<file path="src/rtl/vec_sequencer.sv">
// Stimulus sequencer for the NOT/AND/OR/XOR + DFF test datapath: walks a
// deterministic vector set onto a/b/c/d, holds each for SETTLE edges, samples
// out1/out2 against a golden model and counts mismatching vectors.
// Ports: clk/rst (async active-high); start -> busy/done run handshake;
// a/b/c/d drive the datapath; out1/out2 are its outputs under test;
// vec_idx is the current/last vector; err_count saturates at 255.
// Optional feature macro: VEC_SEQ_STOP_ON_ERR_EN (stop the run at the first mismatch).
module vec_sequencer #(
    parameter int NUM_VECS = 16,
    parameter int SETTLE   = 2
) (
    input  logic       clk,
    input  logic       rst,
    input  logic       start,
    output logic       busy,
    output logic       done,
    output logic       a,
    output logic       b,
    output logic       c,
    output logic [7:0] d,
    input  logic       out1,
    input  logic       out2,
    output logic [7:0] vec_idx,
    output logic [7:0] err_count
);
    // Hold counter only needs to reach SETTLE-1.
    localparam int              HW        = (SETTLE > 1) ? $clog2(SETTLE) : 1;
    localparam logic [HW-1:0]   HOLD_INIT = HW'(SETTLE - 1);
    localparam logic [7:0]      LAST_IDX  = 8'(NUM_VECS - 1);
`ifdef VEC_SEQ_STOP_ON_ERR_EN
    localparam bit              STOP_ON_ERR = 1'b1;
`else
    localparam bit              STOP_ON_ERR = 1'b0;
`endif

    typedef enum logic [1:0] {
        IDLE   = 2'd0,
        APPLY  = 2'd1,
        SAMPLE = 2'd2,
        DONE   = 2'd3
    } state_t;

    state_t        state_q;
    logic [HW-1:0] hold_q;
    logic          busy_q;
    logic          done_q;
    logic          a_q;
    logic          b_q;
    logic          c_q;
    logic [7:0]    d_q;
    logic [7:0]    vec_idx_q;
    logic [7:0]    err_count_q;

    // Vector i packed as {a, b, c, d}.
    function automatic logic [10:0] vec_of(input logic [7:0] i);
        return {i[0], i[1], i[2], (i[3] ? 8'hFF : {4'h0, i[7:4]})};
    endfunction

    logic        gold_dff;
    logic        gold_exp1;
    logic        gold_exp2;
    logic        mismatch;
    logic [7:0]  idx_next_d;
    logic [10:0] vec_next_d;

    // Golden model evaluated on the vector currently held on the outputs.
    always_comb begin
        gold_dff   = (a_q & b_q) ^ (b_q | c_q);
        gold_exp1  = ~a_q & gold_dff;
        gold_exp2  = gold_dff ^ (&d_q);
        mismatch   = (out1 != gold_exp1) || (out2 != gold_exp2);
        idx_next_d = vec_idx_q + 8'd1;
        vec_next_d = vec_of(idx_next_d);
    end

    always_ff @(posedge clk or posedge rst) begin
        if (rst) begin
            state_q     <= IDLE;
            hold_q      <= '0;
            busy_q      <= 1'b0;
            done_q      <= 1'b0;
            a_q         <= 1'b0;
            b_q         <= 1'b0;
            c_q         <= 1'b0;
            d_q         <= 8'h00;
            vec_idx_q   <= 8'h00;
            err_count_q <= 8'h00;
        end else begin
            done_q <= 1'b0;
            case (state_q)
                IDLE: begin
                    if (start) begin
                        state_q               <= APPLY;
                        busy_q                <= 1'b1;
                        vec_idx_q             <= 8'h00;
                        err_count_q           <= 8'h00;
                        hold_q                <= HOLD_INIT;
                        {a_q, b_q, c_q, d_q}  <= vec_of(8'h00);
                    end
                end
                APPLY: begin
                    if (hold_q == '0) begin
                        state_q <= SAMPLE;
                    end else begin
                        hold_q <= hold_q - HW'(1);
                    end
                end
                SAMPLE: begin
                    // A vector counts once even if both outputs are wrong.
                    if (mismatch && (err_count_q != 8'hFF)) begin
                        err_count_q <= err_count_q + 8'd1;
                    end
                    if ((STOP_ON_ERR && mismatch) || (vec_idx_q == LAST_IDX)) begin
                        // vec_idx keeps the last (or failing) index.
                        state_q              <= DONE;
                        busy_q               <= 1'b0;
                        done_q               <= 1'b1;
                        {a_q, b_q, c_q, d_q} <= 11'd0;
                    end else begin
                        state_q              <= APPLY;
                        vec_idx_q            <= idx_next_d;
                        hold_q               <= HOLD_INIT;
                        {a_q, b_q, c_q, d_q} <= vec_next_d;
                    end
                end
                DONE: begin
                    state_q <= IDLE;
                end
                default: begin
                    state_q <= IDLE;
                end
            endcase
        end
    end

    assign busy      = busy_q;
    assign done      = done_q;
    assign a         = a_q;
    assign b         = b_q;
    assign c         = c_q;
    assign d         = d_q;
    assign vec_idx   = vec_idx_q;
    assign err_count = err_count_q;

endmodule

</file>
<file path="config.mk">
export PLATFORM = asap7
export DESIGN_NAME = vec_sequencer
export DESIGN_NICKNAME = d
export VERILOG_FILES = /design/src/rtl/vec_sequencer.sv
export SDC_FILE = /design/constraint.sdc
export NUM_CORES = 1
export LEC_CHECK = 0
export BUFFER_PORTS_ARGS = -buffer_cell BUFx4_ASAP7_75t_R
export CORE_MARGIN = 0.75
export CORE_UTILIZATION = 30
export CORNER = WC
export CTS_CLUSTER_SIZE = 20
export DETAILED_ROUTE_END_ITERATION = 8
export PLACE_DENSITY_LB_ADDON = 0.08
export RECOVER_POWER = 25
export SLEW_MARGIN = 20
export SYNTH_ARGS = -nofsm -noshare
export SYNTH_HDL_FRONTEND = slang
export SYNTH_SLANG_ARGS = --single-unit
export TNS_END_PERCENT = 30
</file>
<file path="constraint.sdc">
# times in ps, capacitances in fF
create_clock -name clk -period 490 [get_ports clk]
set_clock_uncertainty 10 [all_clocks]
set_input_delay 24.5 -clock clk [delete_from_list [all_inputs] [get_ports clk]]
set_output_delay 24.5 -clock clk [all_outputs]
set_load 1 [all_outputs]
</file>
Yosys cells after proc, flatten, opt, wreduce, memory -nomap -nowiden
Cells that the tools add are included.

Flip-flop bits (word level): 32. Bits of input ports: 5. Output and inout port bits: 29.

Reductions and logical operators: 12. $add $sub $neg: 3. Equality and inequality tests: 12. Bitwise logic cells: 6. Multiplexer cells: 27.

Operators by type and width (count): one-hot mux 8 bit (2 select lines) (3); two-way mux 8 bit (5); adder 8 x 1 -> 8 bit, second input constant (2); AND reduction 3 bit (4); two-way mux 1 bit (10); inequality test 2 bit, second input constant (5); == test 8 x 4 -> 1 bit, second input constant (1); inequality test 8 bit, second input constant (1); one-hot mux 1 bit (2 select lines) (4); one-hot mux 2 bit (4 select lines) (1); AND reduction 8 bit (1); two-way mux 2 bit (3); == test 2 bit, second input constant (2); AND reduction 2 bit (2); one-hot mux 1 bit (3 select lines) (1); nonzero test 3 bit (1); bitwise AND 1 bit (2); == test 2 x 1 -> 1 bit, second input constant (1); logical NOT 2 bit (1); inequality test 1 bit (2); nonzero test 2 bit (1); XOR 1 bit (2); logical AND 1 bit (1); logical OR 1 bit (1); other kinds (3) (3).

Depth between registers and ports, before layout
Gate-level depths: netlist of the first run.

Depth after elaboration: 8. Depth in mapped cells: 7.

Worst setup path before layout of the first run
No wires, ideal clock.

Path type: reg2reg. Start: reg vec_idx_q[0], in the netlist vec_idx[0]. End: reg vec_idx_q[0], in the netlist vec_idx[0]. Path buffers: 0. Data required time: 445.8 ps. Setup time: 34.2 ps. Path slack: 46.3 ps. Arrival time: 399.6 ps. Stages on the path, launching flop included: 6. Period minus slack after synthesis: 443.7 ps. Cell sequence: DFFASRHQNx1 -> OR4x1 -> OR5x1 -> OAI21x1 -> AO21x1 -> OA21x2.

Cells in the longest elaborated chain, start to end: 3. Elaborated cells between the ends (all ways): 6.

RTL lines: start, declared (RTL line 51) `logic [7:0] vec_idx_q;`; start signal, assigned (RTL line 121) `vec_idx_q <= idx_next_d;`; adder 8 x 1 -> 8 bit / == test 8 x 4 -> 1 bit (equally long branches) (RTL line 72, 113); two-way mux 8 bit / inequality test 2 bit (equally long branches); one-hot mux 8 bit (2 select lines) / AND reduction 3 bit (equally long branches).

Several ways; a longest one is shown, not always the timed one. The select of a mux whose other input is x is not followed. A chain may end at the register's enable or synchronous reset.

Worst setup path after layout of the first run
Start: reg d_q[6], in the netlist d[6]. End: reg err_count_q[5], in the netlist err_count[5].

Cells in the longest elaborated chain, start to end: 7.

RTL lines: start, declared (RTL line 50) `logic [7:0] d_q;`; start signal, assigned (RTL line 98) `{a_q, b_q, c_q, d_q} <= vec_of(8'h00);`; start signal, assigned (RTL line 123) `{a_q, b_q, c_q, d_q} <= vec_next_d;`; AND reduction 8 bit (RTL line 70) `gold_exp2 = gold_dff ^ (&d_q);`; XOR 1 bit (RTL line 70); inequality test 1 bit (RTL line 71) `mismatch = (out1 != gold_exp1) || (out2 != gold_exp2);`; logical OR 1 bit (RTL line 71); logical AND 1 bit (RTL line 110) `if (mismatch && (err_count_q != 8'hFF)) begin`; inequality test 2 bit (no line); AND reduction 3 bit (no line); end signal, assigned (RTL line 111) `err_count_q <= err_count_q + 8'd1;`; end, declared (RTL line 52) `logic [7:0] err_count_q;`.

Every way passes these cells.

==> results of run 1 <==
## cell families (layout without fill, tap and decap cells)
| logic type | after synthesis | after routing | share of synthesized area |
|---|---|---|---|
| compound gates | 45 | 45 | 0.2122 |
| xor+xnor | 5 | 5 | 0.03288 |
| buf+inv | 46 | 90 | 0.09922 |
| flops | 29 | 29 | 0.4507 |
| other cells | 1 | 29 | 0.001793 |
| simple gates | 54 | 54 | 0.2032 |
## worst paths after layout
path / from / to / slack (ps) / cells past startpoint
max: d[6] / err_count[5] / 23 / 5
min reg2reg: d[2] / d[2] / 78 / 1
max in group asynchronous: rst / state_q[1] / 319 / 3
max reg2reg: d[6] / err_count[5] / 23 / 5
min: start / d[0] / 14 / 3
min in group asynchronous: rst / c / 75 / 3
## synth_stat cells, drive strengths merged
library cell / number / area [um^2]
INV: 36 / 1.589
DFFASRHQN: 29 / 10.99
AO21: 15 / 1.356
AND3: 12 / 1.050
BUF: 10 / 0.8311
OR3: 10 / 0.8748
NAND2: 8 / 0.6998
OA21: 7 / 0.7144
OAI21: 7 / 0.8165
AND2: 5 / 0.4374
AOI22: 5 / 0.7290
NOR2: 5 / 0.4374
AND4: 4 / 0.4082
AO221: 4 / 0.5978
AO32: 4 / 0.4666
OR4: 4 / 0.4082
XNOR2: 4 / 0.6415
OR2: 3 / 0.2916
OR5: 2 / 0.2333
AND5: 1 / 0.1166
OA211: 1 / 0.1166
OA221: 1 / 0.2333
OAI22: 1 / 0.1458
TIEHI: 1 / 0.04374
XOR2: 1 / 0.1604
## through the flow
step / setup WS [ps] / cell area, um^2 / cells / util / hold WS [ps]
after global placement: 34.42 / 30.97 / 309 / 0.3877 / 79.78
after detailed placement: 35.79 / 30.97 / 309 / 0.3877 / 79.49
final: 22.71 / 31.94 / 318 / 0.4000 / 14.07
after CTS: 26.26 / 31.96 / 318 / 0.4001 / 13.10
after global routing: 12.85 / 31.94 / 318 / 0.4000 / 11.15
after floorplan: 46.26 / 25.62 / 208 / - / 47.48
## sequential cells by signal, indices dropped and copies added, names as in the netlist
register	count
hold_q	1
state_q	2
a	1
c	1
b	1
busy	1
vec_idx	8
err_count	8
done	1
d	5
## cell type report
type,instances,area [um^2]
clock buffers,8,0.9185
fillers,444,47.92
inverters,36,1.589
multi-input cells,104,10.94
flip-flops and latches,29,10.99
well taps,66,1.925
tie cells,29,1.268
repair buffers,46,4.316
## per-layer routing
layer / vias to the layer above / global-route usage / routed length [um]
M3: 71 / 0.1179 / 253
M2: 1069 / 0.1423 / 232
M4: 28 / 0.02279 / 29
M1: 722 / - / -
M7: - / 0 / 0
M6: 0 / 0 / 0
M5: 0 / 0.02183 / 21
## worst register-to-register path, stage delays in order (launching register included)
cell and delay, ps:
DFFASRHQNx1 115, OR5x1 81, XNOR2x2 56, NAND2x1 46, AOI22x1 65, AO221x1 62
## power breakdown
group,switching (uW),internal [uW]
sequential,5.30,48.9
clock,19.2,25.5
combinational,14.1,16.1
==> out/metrics.cfg, run 1 <==
[sta]
setup_violations=0
fmax_mhz=2140
fin_crit_sh=0.9536
finalHoldViolCount=0
rsz0062_at_grt=false
drv_slew=30
tightest_slew_ps=384.1
relSlewSlack=-0.2002
finalSetupTns_ps=0
fin_crit_ps=467.3

[critical_path]
cp_slowest_cell=DFFASRHQNx1
crit_chain=OR5x1 > XNOR2x2 > NAND2x1 > AOI22x1 > AO221x1
slowest_delay_ps=115
arrival_ps=500
timing.critical_path.buf_inv=0
worstSetupPathType=flop to flop
cp-end-kind=flop
critPathTopFamily=simple AND/OR/NAND/NOR gates
start_kind=flop
cp_max_fo=9
cp.required_ps=523

[cts]
htreeDepth=2
cts_resized=0
path_clk_slew_ps=47
numCtsBuffers=5
cts_root_buf=BUFx2
cts_setup_buffers=0
insertion_delay_ps=75
cts_buffer_depth=2
ctsHoldBuffers=1
cts_tree=built
clock_sinks=29

[synthesis]
synth_cell_types=31
avgSynthCellArea_um2=0.1355
syn_area_um2=24.39
ys_seq_area_frac=0.4507
synth_warnings=1
synth-seq-cells=29
netlist_instances=180

[power_and_ir_drop]
p_leak_uw=0.3882
ir_drop_uv=874.3
power.total_uw=129.4
powerDensity_nw_per_um2=4052

[final_layout]
drive_above_1_share=0.3214
mostFrequentLayoutCells=35 x INVx1, 33 x BUFx4, 29 x DFFASRHQNx1, 29 x TIEHIx1, 18 x BUFx2
area_delta_synth_final_pct=30.96
antenna_cells_inserted=0
layout_commonest_cell=INVx1
fin_nets=256

[outcome]
status=complete, but fails checks
violations=max-slew violations

[die]
rows=33
initial_core_util=0.3054
core_region_area_um2=79.87
die_width_um=10.52
dieHeight_um=10.52
num_io_pins=34
die_area_um2=110.6

[detailed_routing]
ant_nets=0
wl_um=536
avgRoutedWirePerCell_um=1.686
vias=1890
first_pass_iters=3
drt-initial-drc-count=23
vias_per_cell=5.943
drc_errors=0

[placement]
io_buffers=33
place.gp.congestion=0.5192
dp_hpwl_um=399.8

[grt]
groute.usage.overall=0.06220
grt_max_degree=30
grt_pass1_vias=1775
gr-total-overflow=0
grt_pass1_wl_um=864

[flow_run]
maxCapViolations=0

[worst_hold_path]
hold_class=input pin to flop

Note: power is estimated with default switching activity, not from simulation.
==> run 2: changes to the inputs <==
- ABC_AREA: unset -> 1
- clock period: 490 -> 470 ps (I/O delays scaled with it)
==> out/metrics.cfg, run 2 <==
[die]
die_area_um2=122.5  ; was 110.6 um^2
num_io_pins=34  ; unchanged
core_region_area_um2=90.32  ; was 79.87 um^2
dieHeight_um=11.07  ; was 10.52 um
die_width_um=11.07  ; was 10.52 um
rows=35  ; was 33
initial_core_util=0.3041  ; was 0.3054

[synthesis]
ys_seq_area_frac=0.4002  ; was 0.4507
synth_cell_types=28  ; was 31
synth_ff_type=DFFASRHQNx1  ; unchanged
synth-seq-cells=29  ; unchanged
synth_warnings=1  ; unchanged
yosys.area.top_type=DFFASRHQNx1  ; unchanged
syn_area_um2=27.47  ; was 24.39 um^2
synth_common_cells=42 x NAND2x1, 39 x INVx1, 29 x DFFASRHQNx1  ; was 35 x INVx1, 29 x DFFASRHQNx1, 12 x AND3x1, 12 x AO21x1, 10 x OR3x1
synth_top_area_share=0.4002  ; was 0.4507
async_reset_ff_frac=1.000  ; unchanged
synth.area.top_cells=DFFASRHQNx1 40%, NAND2x1 13%, INVx1 6.2%  ; was DFFASRHQNx1 45%, INVx1 6.3%, AND3x1 4.3%
avgSynthCellArea_um2=0.1249  ; was 0.1355 um^2
yosysMostFrequentCell=NAND2x1  ; was INVx1
netlist_instances=220  ; was 180

[final_layout]
area_delta_synth_final_pct=27.17  ; was 30.96%
drive_above_1_share=0.2414  ; was 0.3214
fin_nets=294  ; was 256
mostFrequentLayoutCells=42 x NAND2x1, 39 x INVx1, 33 x BUFx4  ; was 35 x INVx1, 33 x BUFx4, 29 x DFFASRHQNx1, 29 x TIEHIx1, 18 x BUFx2
design_area_um2=34.93  ; was 31.94 um^2
fin_cells=360  ; was 318
antenna_cells_inserted=0  ; unchanged
layout_commonest_cell=NAND2x1  ; was INVx1
fill_cells=503  ; was 444

[power_and_ir_drop]
ir_drop_uv=1116  ; was 874.3 uV
power.total_uw=124.5  ; was 129.4 uW
powerDensity_nw_per_um2=3563  ; was 4052 nW/um^2
p_leak_uw=0.4250  ; was 0.3882 uW

[sta]
tightest_slew_ps=388.6  ; was 384.1 ps
whs_ps=30.36  ; was 14.07 ps
setup_violations=0  ; unchanged
finalHoldViolCount=0  ; unchanged
fmax_mhz=2312  ; was 2140 MHz
rsz0062_at_grt=false  ; unchanged
fin_crit_sh=0.9202  ; was 0.9536
finalSetupTns_ps=0  ; unchanged
drv_slew=30  ; unchanged
fin_crit_ps=432.5  ; was 467.3 ps
relSlewSlack=-0.2144  ; was -0.2002

[critical_path]
critPathTopFamily=flip-flops  ; was simple AND/OR/NAND/NOR gates
cp_max_fo=8  ; was 9
ff2ff_path_depth=8  ; was 5
arrival_ps=469  ; was 500 ps
cp-end-kind=flop  ; unchanged
cp.required_ps=507  ; was 523 ps
slowest_delay_ps=135  ; was 115 ps
crit_chain=NAND2x2 > AND2x4 > XOR2x1 > AOI21x1 > OAI21x1 > BUFx3 > NAND2x1 > NAND2x1  ; was OR5x1 > XNOR2x2 > NAND2x1 > AOI22x1 > AO221x1
timing.critical_path.buf_inv=1  ; was 0
worstSetupPathType=flop to flop  ; unchanged
critPathMostFrequentCell=NAND2x1
cp_slowest_cell=DFFASRHQNx1  ; unchanged
cp_num_cells=8  ; was 5
start_kind=flop  ; unchanged
regToRegSetupSlack_ps=38  ; was 23 ps

[cts]
cts_root_buf=BUFx2  ; unchanged
cts_buffer_depth=2  ; unchanged
insertion_delay_ps=76  ; was 75 ps
cts_tree=built  ; unchanged
cts_setup_buffers=0  ; unchanged
path_clk_slew_ps=49  ; was 47 ps
clock_sinks=29  ; unchanged
htreeDepth=2  ; unchanged
numCtsBuffers=5  ; unchanged

[placement]
place.gp.congestion=0.5114  ; was 0.5192
placed_cells=351  ; was 309
io_buffers=33  ; unchanged
dp_hpwl_um=409.2  ; was 399.8 um
place_area_um2=34.02  ; was 30.97 um^2

[detailed_routing]
routed-wl-m3_um=242  ; was 253 um
m4_length_um=24  ; was 29 um
drt-initial-drc-count=17  ; was 23
wl_um=525  ; was 536 um
vias=1924  ; was 1,890
first_pass_iters=2  ; was 3
highest-signal-layer=M5  ; unchanged
vias_per_cell=5.344  ; was 5.943
drc_errors=0  ; unchanged
ant_nets=0  ; unchanged
m2Wirelength_um=241  ; was 232 um
avgRoutedWirePerCell_um=1.458  ; was 1.686 um

[grt]
grt_pass1_vias=1815  ; was 1,775
gr-total-overflow=0  ; unchanged
groute.usage.overall=0.05566  ; was 0.06220
grt_pass1_wl_um=868  ; was 864 um
grt_max_degree=30  ; unchanged

[outcome]
status=complete, but fails checks  ; unchanged
violations=max-slew violations  ; unchanged

[worst_hold_path]
hold_class=input pin to flop  ; unchanged
holdPathStages=4  ; was 3

[flow_run]
maxCapViolations=0  ; unchanged

==> run 2: cell count changes in the layout (fill, tap and decap cells not counted), moves of 6 or more <==
cell     previous run  this run
BUFx2              18        11
NAND2x1             8        42
NOR2x1              5        19
AO21x1             12        19
AOI21x1             0        11
OR3x1              10         1
OAI21x1             7        13
==> run 2: cell type report <==
class / count / area [um^2] / area share
well taps: 70 / 2.041 / 0.05843
clock buffers: 7 / 0.7727 / 0.02212
multi-input cells: 140 / 13.84 / 0.3961
inverters: 43 / 1.954 / 0.05593
flip-flops and latches: 29 / 10.99 / 0.3147
tie cells: 29 / 1.268 / 0.03631
repair buffers: 41 / 3.980 / 0.1139
clock inverters: 1 / 0.08748 / 0.002504
==> run 2: kinds of logic (layout without fill, tap and decap cells) <==
logic type,after synthesis,count (layout),synth area share
buffers and inverters,50,92,0.09448
xor gates and xnor gates,1,1,0.006369
and+or+nand+nor,90,90,0.3110
AOI/OAI and AO/OA,49,49,0.1863
other,1,29,0.001592
DFF,29,29,0.4002
==> run 2: what timing repair did <==
item / in CTS / in global routing
endpoints found under the hold margin: 29 / 0
resized for setup: 0 / 0
hold buffers: 1 / 0
==> run 2: final timing paths <==
path,from,end
max in group asynchronous,rst,vec_idx[5]
hold / removal,start,busy
setup reg to reg,b,err_count[3]
min in group asynchronous,rst,err_count[4]
setup / recovery,b,err_count[3]
hold reg to reg,d[3],d[3]
==> run 2: where the power goes <==
part	internal [uW]	switching, uW	total, uW
logic	13.3	16.4	30.0
registers	46.0	3.79	49.9
clock network	23.3	21.3	44.6
total	82.6	41.4	124
==> run 2: stage by stage <==
stage	utilization	worst slack (ps)
after floorplan	-	53.22
after global placement	0.3766	47.95
after detailed placement	0.3766	47.27
after CTS	0.3869	37.62
after global routing	0.3868	22.74
final	0.3868	37.51
==> run 2: per-layer routing <==
metal | vias to the layer above | track usage
M7 | - | 0
M6 | 0 | 0
M5 | 0 | 0.01709
M4 | 25 | 0.01874
M3 | 63 | 0.1010
M2 | 1052 | 0.1369
M1 | 784 | -
==> run 2: worst register-to-register path: stages, from the launching register on <==
cell and delay, ps:
DFFASRHQNx1 135, NAND2x2 46, AND2x4 38, XOR2x1 40
AOI21x1 23, OAI21x1 19, BUFx3 46, NAND2x1 25
NAND2x1 21
==> run 3: changes to the inputs <==
- clock period: 470 -> 352 ps (I/O delays scaled with it)
==> out/metrics.cfg, run 3 (synthesis results as in run 2) <==
[detailed_routing]
drt-initial-drc-count=22  ; was 17
avgRoutedWirePerCell_um=1.319  ; was 1.458 um
vias=2118  ; was 1,924
drc_errors=0  ; unchanged
first_pass_iters=2  ; unchanged
vias_per_cell=5.153  ; was 5.344
wl_um=542  ; was 525 um
ant_nets=0  ; unchanged

[cts]
cts_root_buf=BUFx2  ; unchanged
clock_sinks=29  ; unchanged
htreeDepth=2  ; unchanged
insertion_delay_ps=76  ; about the same
cts_tree=built  ; unchanged
cts_buffer_depth=2  ; unchanged
path_clk_slew_ps=47  ; was 49 ps
numCtsBuffers=5  ; unchanged

[critical_path]
worstSetupPathType=flop to flop  ; unchanged
cp.required_ps=391  ; was 507 ps
r2r-end=err_count[3]  ; unchanged
regToRegSetupSlack_ps=-51  ; was 38 ps
endpoint=err_count[3]  ; unchanged
r2r_start=b  ; unchanged
cp-startpoint=b  ; unchanged
arrival_ps=442  ; was 469 ps
cp_max_fo=8  ; unchanged
cp-end-kind=flop  ; unchanged
ff2ff_path_depth=8  ; unchanged
start_kind=flop  ; unchanged

[placement]
placed_cells=397  ; was 351
io_buffers=33  ; unchanged
dp_slack_ps=-52.08  ; was 47.27 ps
place.gp.congestion=0.5195  ; was 0.5114
dp_hpwl_um=435.9  ; was 409.2 um

[die]
die_area_um2=122.5  ; unchanged
dieHeight_um=11.07  ; unchanged
core_region_area_um2=90.32  ; unchanged
initial_core_util=0.3041  ; unchanged
die_width_um=11.07  ; unchanged
rows=35  ; unchanged
num_io_pins=34  ; unchanged

[sta]
finalHoldViolCount=0  ; unchanged
drv_slew=30  ; unchanged
relSlewSlack=-0.2504  ; was -0.2144
fin_crit_ps=403.4  ; was 432.5 ps
setup_violations=13  ; was 0
fin_crit_sh=1.146  ; was 0.9202
finalSetupTns_ps=-426.5  ; was 0 ps
rsz0062_at_grt=true  ; was false
worst_slack_ps=-51.44  ; was 37.51 ps
tightest_slew_ps=400.1  ; was 388.6 ps
fmax_mhz=2479  ; was 2312 MHz

[grt]
gr-total-overflow=0  ; unchanged
grt_pass1_wl_um=900  ; was 868 um
grt_max_degree=30  ; unchanged
groute.usage.overall=0.05762  ; was 0.05566
grt_pass1_vias=1945  ; was 1,815

[flow_run]
maxCapViolations=0  ; unchanged

[worst_hold_path]
hp-start=start  ; unchanged
holdPathStages=5  ; was 4
hold_class=input pin to flop  ; unchanged

[final_layout]
fin_nets=345  ; was 294
drive_above_1_share=0.3842  ; was 0.2414
antenna_cells_inserted=0  ; unchanged
mostFrequentLayoutCells=49 x BUFx2, 39 x NAND2x1, 35 x INVx1  ; was 42 x NAND2x1, 39 x INVx1, 33 x BUFx4
layout_commonest_cell=BUFx2  ; was NAND2x1
fin_cells=411  ; was 360
area_delta_synth_final_pct=44.21  ; was 27.17%

[outcome]
status=complete, but fails checks  ; unchanged
violations=max-slew violations, negative setup slack  ; was max-slew violations

[power_and_ir_drop]
ir_drop_uv=1143  ; was 1116 uV
power.total_uw=174.4  ; was 124.5 uW
p_leak_uw=0.5606  ; was 0.4250 uW
powerDensity_nw_per_um2=4402  ; was 3563 nW/um^2

## run 3: worst min path at each step
stage,to,slack [ps]
2_1_floorplan,hold_q,60
3_3_place_gp,err_count[4],82
3_5_place_dp,err_count[4],80
4_1_cts,err_count[3],12
5_1_grt,hold_q,39
6_report,hold_q,38
## run 3: per-layer routing
metal / GRT usage / wire length [um] / vias up
M7: 0 / 0 / -
M6: 0 / 0 / 0
M5: 0.01811 / 16 / 0
M4: 0.01709 / 26 / 25
M3: 0.1043 / 249 / 67
M2: 0.1437 / 249 / 1141
M1: - / - / 885
## run 3: area by class of cell
| class | count | area (um^2) |
|---|---|---|
| Fill cell | 498 | 50.71 |
| Multi-Input combinational cell | 140 | 14.20 |
| Sequential cell | 29 | 10.99 |
| Timing Repair Buffer | 92 | 8.252 |
| Tap cell | 70 | 2.041 |
| Inverter | 43 | 2.012 |
| Tie cell | 29 | 1.268 |
| Clock buffer | 8 | 0.8456 |
## run 3: critical path, stage by stage, from the launching register on
cell and delay [ps]:
DFFASRHQNx1 133, NAND2x2 40, AND2x4 36, XOR2x1 39, AOI21x1 22, OAI21x1 22, BUFx6f 35, NAND2x1 17
NAND2x1 19
## run 3: power by group
part	switching [uW]	total, uW	leakage [uW]	internal, uW
combinational	24.4	48.9	0.481	24.0
clock	27.5	59.6	0.0141	32.0
sequential	4.46	66.0	0.0655	61.4
## run 3: through the flow
stage          instance area [um^2]  hold WS, ps    util
2_1_floorplan                 28.69        60.49       -
3_3_place_gp                  37.63        81.67  0.4166
3_5_place_dp                  37.63        80.02  0.4166
4_1_cts                       38.99        11.70  0.4316
5_1_grt                       39.61        38.83  0.4386
6_report                      39.61        38.30  0.4386
## run 3: what timing repair did
action,CTS,global route
endpoints found under the setup margin,19,20
hold endpoints to repair,29,0
hold buffers,1,0
setup buffers,3,2
gates resized for setup,8,15
pin swaps,7,6
